## src/rtl/alu_result_sel_pipe.sv

```systemverilog
// Registered WIDTH-bit, NUM_IN:1 result selector with a valid/ready output stage
// and a one-entry skid buffer; out-of-range selects return zero with out_err set.
module alu_result_sel_pipe #(
   parameter int unsigned WIDTH  = 32,
   parameter int unsigned NUM_IN = 16,
   parameter int unsigned SEL_W  = 4
) (
   input  logic                    clk,
   input  logic                    rst_n,
   input  logic [NUM_IN*WIDTH-1:0] in_bus,
   input  logic [SEL_W-1:0]        sel,
   input  logic                    in_valid,
   output logic                    in_ready,
   output logic [WIDTH-1:0]        out,
   output logic [SEL_W-1:0]        out_sel,
   output logic                    out_err,
   output logic                    out_valid,
   input  logic                    out_ready
);

   typedef struct packed {
      logic [WIDTH-1:0] data;
      logic [SEL_W-1:0] sel;
      logic             err;
   } beat_t;

   beat_t new_beat;
   beat_t o_q, o_d;
   beat_t s_q, s_d;
   logic  o_valid_q, o_valid_d;
   logic  s_valid_q, s_valid_d;
   logic  in_ready_q, in_ready_d;
   logic  accept, deliver;

   // Source select; any code with no matching source takes the error path.
   always_comb begin
      new_beat.data = '0;
      new_beat.sel  = sel;
      new_beat.err  = 1'b1;
      for (int unsigned k = 0; k < NUM_IN; k++) begin
         if (sel == SEL_W'(k)) begin
            new_beat.data = in_bus[k*WIDTH +: WIDTH];
            new_beat.err  = 1'b0;
         end
      end
   end

   assign accept  = in_valid && in_ready_q;
   assign deliver = o_valid_q && out_ready;

   // Next-state for the output register and skid buffer.
   always_comb begin
      o_d       = o_q;
      s_d       = s_q;
      o_valid_d = o_valid_q;
      s_valid_d = s_valid_q;
      if (!o_valid_q) begin
         if (accept) begin
            o_d       = new_beat;
            o_valid_d = 1'b1;
         end
      end else if (s_valid_q) begin
         if (deliver) begin
            o_d       = s_q;
            s_valid_d = 1'b0;
         end
      end else if (deliver) begin
         if (accept) begin
            o_d = new_beat;
         end else begin
            o_valid_d = 1'b0;
         end
      end else if (accept) begin
         s_d       = new_beat;
         s_valid_d = 1'b1;
      end
      in_ready_d = !s_valid_d;
   end

   always_ff @(posedge clk) begin
      if (!rst_n) begin
         o_q        <= '0;
         s_q        <= '0;
         o_valid_q  <= 1'b0;
         s_valid_q  <= 1'b0;
         in_ready_q <= 1'b1;
      end else begin
         o_q        <= o_d;
         s_q        <= s_d;
         o_valid_q  <= o_valid_d;
         s_valid_q  <= s_valid_d;
         in_ready_q <= in_ready_d;
      end
   end

   assign out       = o_q.data;
   assign out_sel   = o_q.sel;
   assign out_err   = o_q.err;
   assign out_valid = o_valid_q;
   assign in_ready  = in_ready_q;

endmodule

```

## config.mk

```make
export PLATFORM = ihp-sg13g2
export DESIGN_NAME = alu_result_sel_pipe
export DESIGN_NICKNAME = d
export VERILOG_FILES = /design/src/rtl/alu_result_sel_pipe.sv
export SDC_FILE = /design/constraint.sdc
export NUM_CORES = 1
export LEC_CHECK = 0
export BUFFER_PORTS_ARGS = -buffer_cell sg13g2_buf_4
export CORE_UTILIZATION = 47
export DETAILED_ROUTE_END_ITERATION = 8
export PLACE_DENSITY = 0.84
export RECOVER_POWER = 100
export SKIP_LAST_GASP = 1
export SYNTH_ARGS = -nofsm -noshare
export SYNTH_HDL_FRONTEND = slang
export SYNTH_SLANG_ARGS = --single-unit
```

## constraint.sdc

```tcl
create_clock -name clk -period 1.5 [get_ports clk]
set_input_delay 0.15 -clock clk [delete_from_list [all_inputs] [get_ports clk]]
set_output_delay 0.15 -clock clk [all_outputs]
set_load 0.01 [all_outputs]
```

# Word level (Yosys, flattened, before mapping)
# Cells that the tools add are included.
[totals]
register_bits = 77
in_bits = 520
output_inout_bits = 39
word_cells = 77
[op_classes]
eq_ne = 16
n_mux = 45
bitwise = 2
n_reduce_logical = 5
[op_table]
columns = ["operator", "count"]
rows = [
  ["2-to-1 mux 32 bit", 16],
  ["2-to-1 mux 37 bit", 5],
  ["equality test 4 bit, second input constant", 8],
  ["2-to-1 mux 1 bit", 24],
  ["equality test 4 x 3 -> 1 bit, second input constant", 4],
  ["equality test 4 x 2 -> 1 bit, second input constant", 2],
  ["equality test 4 x 1 -> 1 bit, second input constant", 1],
  ["logical NOT 4 bit", 1],
  ["AND reduction 4 bit", 1],
  ["logical AND 1 bit", 2],
  ["inequality test 2 x 1 -> 1 bit, second input constant", 1],
  ["NOT 1 bit", 2],
  ["logical NOT 1 bit", 1],
]

# Longest topological paths before layout
# Gate-level depths: netlist of run 1.
[logic_depth]
depth_word = 21
mapped_depth = 9
depth_no_buf = 6

# Least setup slack after synthesis of run 1
# OpenSTA, ideal clock, no wires.
[synth_path]
path_type = "in2reg"
from = "input port sel[3]"
to = "register o_q (netlist bit out[25])"
t_arrival_ns = 0.989
setup_slack_ns = 0.376
cell_stages = 9
cell_sequence = "buf_8 > buf_16 > and2_1 > buf_4 > buf_8 > a221oi_1 > o21ai_1 > a221oi_1 > a221oi_1"
[synth_via]
elab_chain_cells = 21
elab_cells_between_ends = 36
classes_between = "15 x eq/ne; 20 x mux; 1 x reduce/logical"
[synth_rtl]
columns = ["item", "line", "source"]
rows = [
  ["start, declared", "11", "input logic [SEL_W-1:0] sel,"],
  ["logical NOT 4 bit", "41", "if (sel == SEL_W'(k)) begin"],
  ["2-to-1 mux 32 bit (15 in a row)", "41", ""],
  ["2-to-1 mux 32 bit *", "41", ""],
  ["2-to-1 mux 37 bit *", "58, 68", ""],
  ["2-to-1 mux 37 bit", "67", "end else if (deliver) begin"],
  ["2-to-1 mux 37 bit", "62", "end else if (s_valid_q) begin"],
  ["2-to-1 mux 37 bit *", "57", "if (!o_valid_q) begin"],
  ["end signal, assigned", "82", "o_q <= '0;"],
  ["end signal, assigned", "88", "o_q <= o_d;"],
  ["end, declared", "28", "beat_t o_q, o_d;"],
]
# Mark *: on every way between the ends. The rest lies on a longest branch, timed or not. The select of a mux whose other input is x is not followed.
# A chain may end at the register's enable or synchronous reset.

# Worst setup path in the final report of run 1
[layout_path]
from = "input port sel[3]"
to = "register o_q (netlist bit out[14])"
# Same word-level chain as after synthesis.

==> results.cfg, run 1 <==
[timing]
finalCriticalPeriod_ns = 1.42
post-route-period-util = 0.949
clock.fmax_mhz = 703
worst_slew_pin_slew_ns = 0.376
fin_setup_tns_ns = 0
final_hold_viol_count = 0
clock_skew_ns = 0.00506
setup_viol = 0
slew_violations = 0
drv_fanout = 1
timing.hold.ws_ns = 0.0530
rsz0062_at_grt = false
slew_headroom = 0.850

[drt]
route.metal4.wl_um = 7900
vias = 12000
wl_metal3_um = 33800
drc = 0
ant_nets = 0
drt_iter0_drc = 1623
wl_per_cell_um = 41.9
vias_per_cell = 6.81
firstDrtPassIters = 5
drt-metal2-wl_um = 31700
routed_wl_um = 74000

[logic_synthesis]
synth_area_leader_cell = dfrbpq_1
synthTopCellsByArea = dfrbpq_1, a22oi_1, mux2_1
synth_commonest_cells = a22oi_1, o21ai_1, dfrbpq_1
ys_seq_elements = 76
yosys.area_share.simple = 0.185
synth.distinct_cells = 38
avgSynthCellArea_um2 = 14.0
synth_compound_area_frac = 0.308
yosys.area_share.xor_xnor = 0
synth_area_mm2 = 0.0141
ys_warn_count = 1
synthMuxAreaShare = 0.115
yosysSeqAreaShare = 0.265
synth_comb_area_leader = compound AO/OA/AOI/OAI gates
synthDominantCellAreaShare = 0.265
synthFlopType = dfrbpq_1
syn_inst = 1001
yosysMostFrequentCell = a22oi_1

[global_route]
grt_util_all_layers = 0.222
grt.overflow.total = 0
grt_pass1_wl_um = 101000
grt_max_degree = 17
grt_pass1_vias = 11700
antenna_found_initial = 0

[critical_path]
cp.required_ns = 1.64
cp_max_fo = 8
critical_path_class = in2reg
r2r-end = s_q[22]$_SDFFE_PN0P_
reg2reg_from = out_valid$_SDFF_PN0_
endpoint_kind = flip-flop
crit_arrival_ns = 1.57
r2r_cells = 6
r2r_slack_ns = 0.16
cp-start-kind = primary input

[finish]
drive_gt1_frac = 0.358
num-nets-final = 2283
antennaDiodeCount = 0
area_growth_pct = 68.9
fin_cells = 1765

[worst_hold_path]
min_path_type = in2reg
hold_start = rst_n
whs_path_depth = 2
hold_path_end = in_ready$_SDFF_PN1_

[floorplan]
io_pins = 559
die_x_um = 208
core_area_mm2 = 0.0293
die_area_mm2 = 0.0432
start_util = 0.480
die_h_um = 208
tap_cells = 0
row_count = 45

[clock_network]
cts_hold_buf = 0
htreeDepth = 4
post-cts-setup-buffers = 0
cts-root-buf = buf_8
cts_resized = 0
numCtsBuffers = 17
tritoncts = done
clk_pin_slew_ns = 0.03
clk-insertion-delay-late_ns = 0.29
cts_buffer_depth = 2
cts.sinks = 76

[place]
dp_hpwl_um = 65000
dp.cells = 1744
port_buffers = 558
gp_congestion = 0.734

[power_and_ir_drop]
p_per_area_mw_per_mm2 = 311
ir_drop_v = 0.00926
p_leak_nw = 579

[run]
maxCapViolations = 0

[outcome]
violations = fanout limit
outcome = finished with violations
## cell usage in the layout, fill, tap and decap left out, types with 4 or more instances in the layout
| cell type | netlist | routed |
|---|---|---|
| buf_4 | 33 | 526 |
| tiehi | 1 | 76 |
| nor3_1 | 13 | 13 |
| buf_1 | 27 | 177 |
| buf_2 | 24 | 39 |
| buf_16 | 5 | 16 |
| and2_1 | 22 | 22 |
| inv_1 | 43 | 47 |
| nor2_1 | 56 | 56 |
| nor2b_2 | 5 | 4 |
| nand3_1 | 32 | 32 |
| a22oi_1 | 158 | 158 |
| o21ai_1 | 116 | 116 |
| nor2b_1 | 11 | 12 |
| mux2_1 | 74 | 74 |
| nand4_1 | 4 | 4 |
| nor4_2 | 7 | 6 |
| nor4_1 | 13 | 14 |
| mux4_1 | 7 | 7 |
| nand2_1 | 55 | 55 |
| nand2b_1 | 37 | 37 |
| buf_8 | 17 | 19 |
| dlygate4sd2_1 | 0 | 14 |
| dfrbpq_1 | 76 | 76 |
| and3_1 | 6 | 6 |
| a221oi_1 | 61 | 61 |
| a21oi_1 | 64 | 64 |
| nor2_2 | 14 | 14 |
| a21o_1 | 8 | 8 |
## report_power, final
part / switching, mW / internal, mW
registers: 0.0541 / 2.92
logic: 0.954 / 1.18
clock network: 0.663 / 1.60
total: 1.67 / 5.70
## worst max-delay path by stage
| stage | end | slack, ns | cells past startpoint | start |
|---|---|---|---|---|
| 3_3_place_gp | out[29]$_SDFFE_PN0P_ | -0.06 | 9 | sel[1] |
| 5_1_grt | out[24]$_SDFFE_PN0P_ | 0.008 | 10 | sel[3] |
| 2_1_floorplan | out[25]$_SDFFE_PN0P_ | 0.38 | 9 | sel[3] |
| 6_report | out[14]$_SDFFE_PN0P_ | 0.08 | 10 | sel[3] |
| 3_5_place_dp | out[29]$_SDFFE_PN0P_ | -0.1 | 9 | sel[1] |
| 4_1_cts | s_q[11]$_SDFFE_PN0P_ | 0.17 | 6 | out_valid$_SDFF_PN0_ |
## critical path, stage by stage
cell and delay [ns]:
buf_4 0.12, buf_1 0.21, nor2b_1 0.15, buf_8 0.13
a22oi_1 0.12, nand2b_1 0.10, o21ai_1 0.06, nor4_1 0.30
buf_1 0.16, a221oi_1 0.07
## registers in the layout (all words and copies together), names as in the netlist
| name | flops |
|---|---|
| out_valid | 1 |
| s_valid_q | 1 |
| out_sel | 4 |
| in_ready | 1 |
| out | 32 |
| s_q | 36 |
| out_err | 1 |
## cell families (layout without fill, tap and decap cells)
family | count (synthesis) | in the layout
compound gates | 407 | 407
other cells | 1 | 76
buf+inv | 152 | 841
mux | 81 | 81
simple gates | 284 | 284
flops | 76 | 76
## layout make-up
| class | instances | area (um^2) |
|---|---|---|
| repair buffers | 774 | 9900 |
| multi-input cells | 772 | 8530 |
| fillers | 1266 | 5570 |
| flip-flops and latches | 76 | 3720 |
| clock buffers | 17 | 749 |
| tie cells | 76 | 552 |
| inverters | 46 | 259 |
| clock inverters | 4 | 21.8 |
## per-layer routing
| layer | track usage | part of all wire | up-vias |
|---|---|---|---|
| Metal1 | - | - | 5293 |
| Metal2 | 0.509 | 0.43 | 5661 |
| Metal3 | 0.365 | 0.46 | 1023 |
| Metal4 | 0.0241 | 0.11 | 45 |
| Metal5 | 0.00353 | 0.0079 | - |
## per-stage QoR
| step | util | power (mW) | instance area, um^2 | setup WS [ns] |
|---|---|---|---|---|
| after floorplan | - | 3.86 | 14600 | 0.376 |
| after global placement | 0.792 | 5.09 | 23200 | -0.0560 |
| after detailed placement | 0.792 | 5.13 | 23200 | -0.0967 |
| after CTS | 0.818 | 7.39 | 24000 | 0.174 |
| after global routing | 0.810 | 7.58 | 23700 | 0.00762 |
| final | 0.810 | 7.37 | 23700 | 0.0766 |
(Power assumes the default switching activity.)
==> inputs of run 2 (changes only) <==
--- a/config.mk
+++ b/config.mk
@@ -10,7 +10,9 @@
 export DETAILED_ROUTE_END_ITERATION = 8
 export PLACE_DENSITY = 0.84
 export RECOVER_POWER = 100
+export SETUP_SLACK_MARGIN = 0.5
 export SKIP_LAST_GASP = 1
 export SYNTH_ARGS = -nofsm -noshare
 export SYNTH_HDL_FRONTEND = slang
 export SYNTH_SLANG_ARGS = --single-unit
+export TNS_END_PERCENT = 50
==> results.cfg, run 2 (same netlist as run 1, synthesis figures left out) <==
[global_route]
grt_pass1_wl_um = 106000
grt_pass1_vias = 12100
grt.overflow.total = 0
antenna_found_initial = 0
grt_max_degree = 17
grt_util_all_layers = 0.231

[floorplan]
row_count = 45
die_h_um = 208
io_pins = 559
start_util = 0.480
tap_cells = 0
die_area_mm2 = 0.0432
core_area_mm2 = 0.0293
die_x_um = 208

[run]
maxCapViolations = 0

[finish]
antennaDiodeCount = 0
final_common_cell = buf_4
fin_cells = 1881
fin_area_mm2 = 0.0265
regMostFlops = s_q
largest_reg_flops = 36
area_growth_pct = 88.7
drive_gt1_frac = 0.424
fin_util = 0.905
layout_common_cells = buf_4, buf_1, a22oi_1, o21ai_1, tiehi
num-nets-final = 2399

[critical_path]
cp_max_fo = 8
setup.worst_path.start = out_valid$_SDFF_PN0_
r2r_slack_ns = 0.24
critical_path_class = reg2reg
cp.required_ns = 1.66
reg2reg_from = out_valid$_SDFF_PN0_
endpoint_kind = flip-flop
r2r_cells = 8
cp-start-kind = flip-flop
r2r-end = s_q[26]$_SDFFE_PN0P_
crit_arrival_ns = 1.42

[place]
port_buffers = 558
dp.cells = 1724
gp_congestion = 0.744
dp_hpwl_um = 63900
dpl-instance-area_mm2 = 0.0232

[clock_network]
cts.sinks = 76
clk-insertion-delay-late_ns = 0.30
clk_pin_slew_ns = 0.03
cts-root-buf = buf_8
tritoncts = done
cts_buffer_depth = 2
numCtsBuffers = 17
htreeDepth = 4

[timing]
finalCriticalPeriod_ns = 1.26
post-route-period-util = 0.840
slew_headroom = 0.861
rsz0062_at_grt = true
drv_fanout = 1
timing.hold.ws_ns = 0.0444
slew_violations = 0
clock.fmax_mhz = 793
worst_slew_pin_slew_ns = 0.347
clock_skew_ns = 0.00878
final_hold_viol_count = 0
setup_viol = 0

[power_and_ir_drop]
p_per_area_mw_per_mm2 = 297
p_total_mw = 7.87
ir_drop_v = 0.0116
p_leak_nw = 538

[drt]
firstDrtPassIters = 5
wl_metal3_um = 36500
ant_nets = 0
drt-metal2-wl_um = 33900
vias_per_cell = 7.44
wl_per_cell_um = 46.1
routed_wl_um = 86800
route.metal4.wl_um = 15200
drt_iter0_drc = 2141
drc = 0
vias = 14000

[worst_hold_path]
min_path_type = in2reg
whs_path_depth = 3
hold_path_end = s_valid_q$_SDFF_PN0_
hold_start = rst_n

[outcome]
violations = fanout limit
outcome = finished with violations
==> run 2: changes by cell type in the layout (fill, tap and decap cells not counted), moves of 9 or more <==
cell,before,now
buf_8,19,61
nor4_2,6,20
nor4_1,14,0
buf_16,16,36
buf_4,526,539
nor2_1,56,47
nor2_2,14,23
buf_1,177,195
buf_2,39,64
==> run 2: worst max-delay path by stage <==
stage,slack (ns),to,depth (start not counted)
6_report,0.24,s_q[26]$_SDFFE_PN0P_,8
2_1_floorplan,0.41,out[25]$_SDFFE_PN0P_,9
4_1_cts,0.38,out[27]$_SDFFE_PN0P_,10
5_1_grt,0.15,s_q[10]$_SDFFE_PN0P_,8
3_3_place_gp,-0.008,out[27]$_SDFFE_PN0P_,10
3_5_place_dp,-0.09,out[23]$_SDFFE_PN0P_,9
==> run 2: metal layers <==
layer / track usage / part of all wire / vias up
Metal2: 0.536 / 0.39 / 6482
Metal5: 0.000821 / 0.013 / -
Metal4: 0.0320 / 0.18 / 138
Metal1: - / - / 5541
Metal3: 0.376 / 0.42 / 1834
==> run 2: through the flow <==
stage | TNS [ns] | setup WS (ns)
final | 0 | 0.239
after global routing | 0 | 0.153
after CTS | 0 | 0.385
after detailed placement | -0.374 | -0.0920
after global placement | -0.0134 | -0.00835
after floorplan | 0 | 0.412
==> run 2: area by class of cell <==
| type | count | area (um^2) |
|---|---|---|
| Timing Repair Buffer | 890 | 12300 |
| Sequential cell | 76 | 3720 |
| Inverter | 46 | 269 |
| Fill cell | 753 | 2790 |
| Clock buffer | 17 | 749 |
| Clock inverter | 4 | 21.8 |
| Multi-Input combinational cell | 772 | 8890 |
| Tie cell | 76 | 552 |
==> run 2: worst max-delay path, stage by stage (launching register included) <==
cell,delay [ns]
dfrbpq_1,0.20
nand3_1,0.12
buf_1,0.11
nor3_1,0.15
buf_8,0.14
buf_1,0.14
buf_8,0.12
o21ai_1,0.07
a21oi_2,0.09
==> run 2: timing repair <==
action,CTS,global route
pin swaps,75,96
hold buffers,0,0
gates cloned,0,0
resized for setup,143,114
setup buffers,70,66
setup endpoints to repair,70,73
==> run 2: power breakdown <==
| group | switching, mW | internal, mW |
|---|---|---|
| Sequential | 0.0620 | 2.92 |
| Combinational | 1.14 | 1.42 |
| Clock | 0.721 | 1.60 |
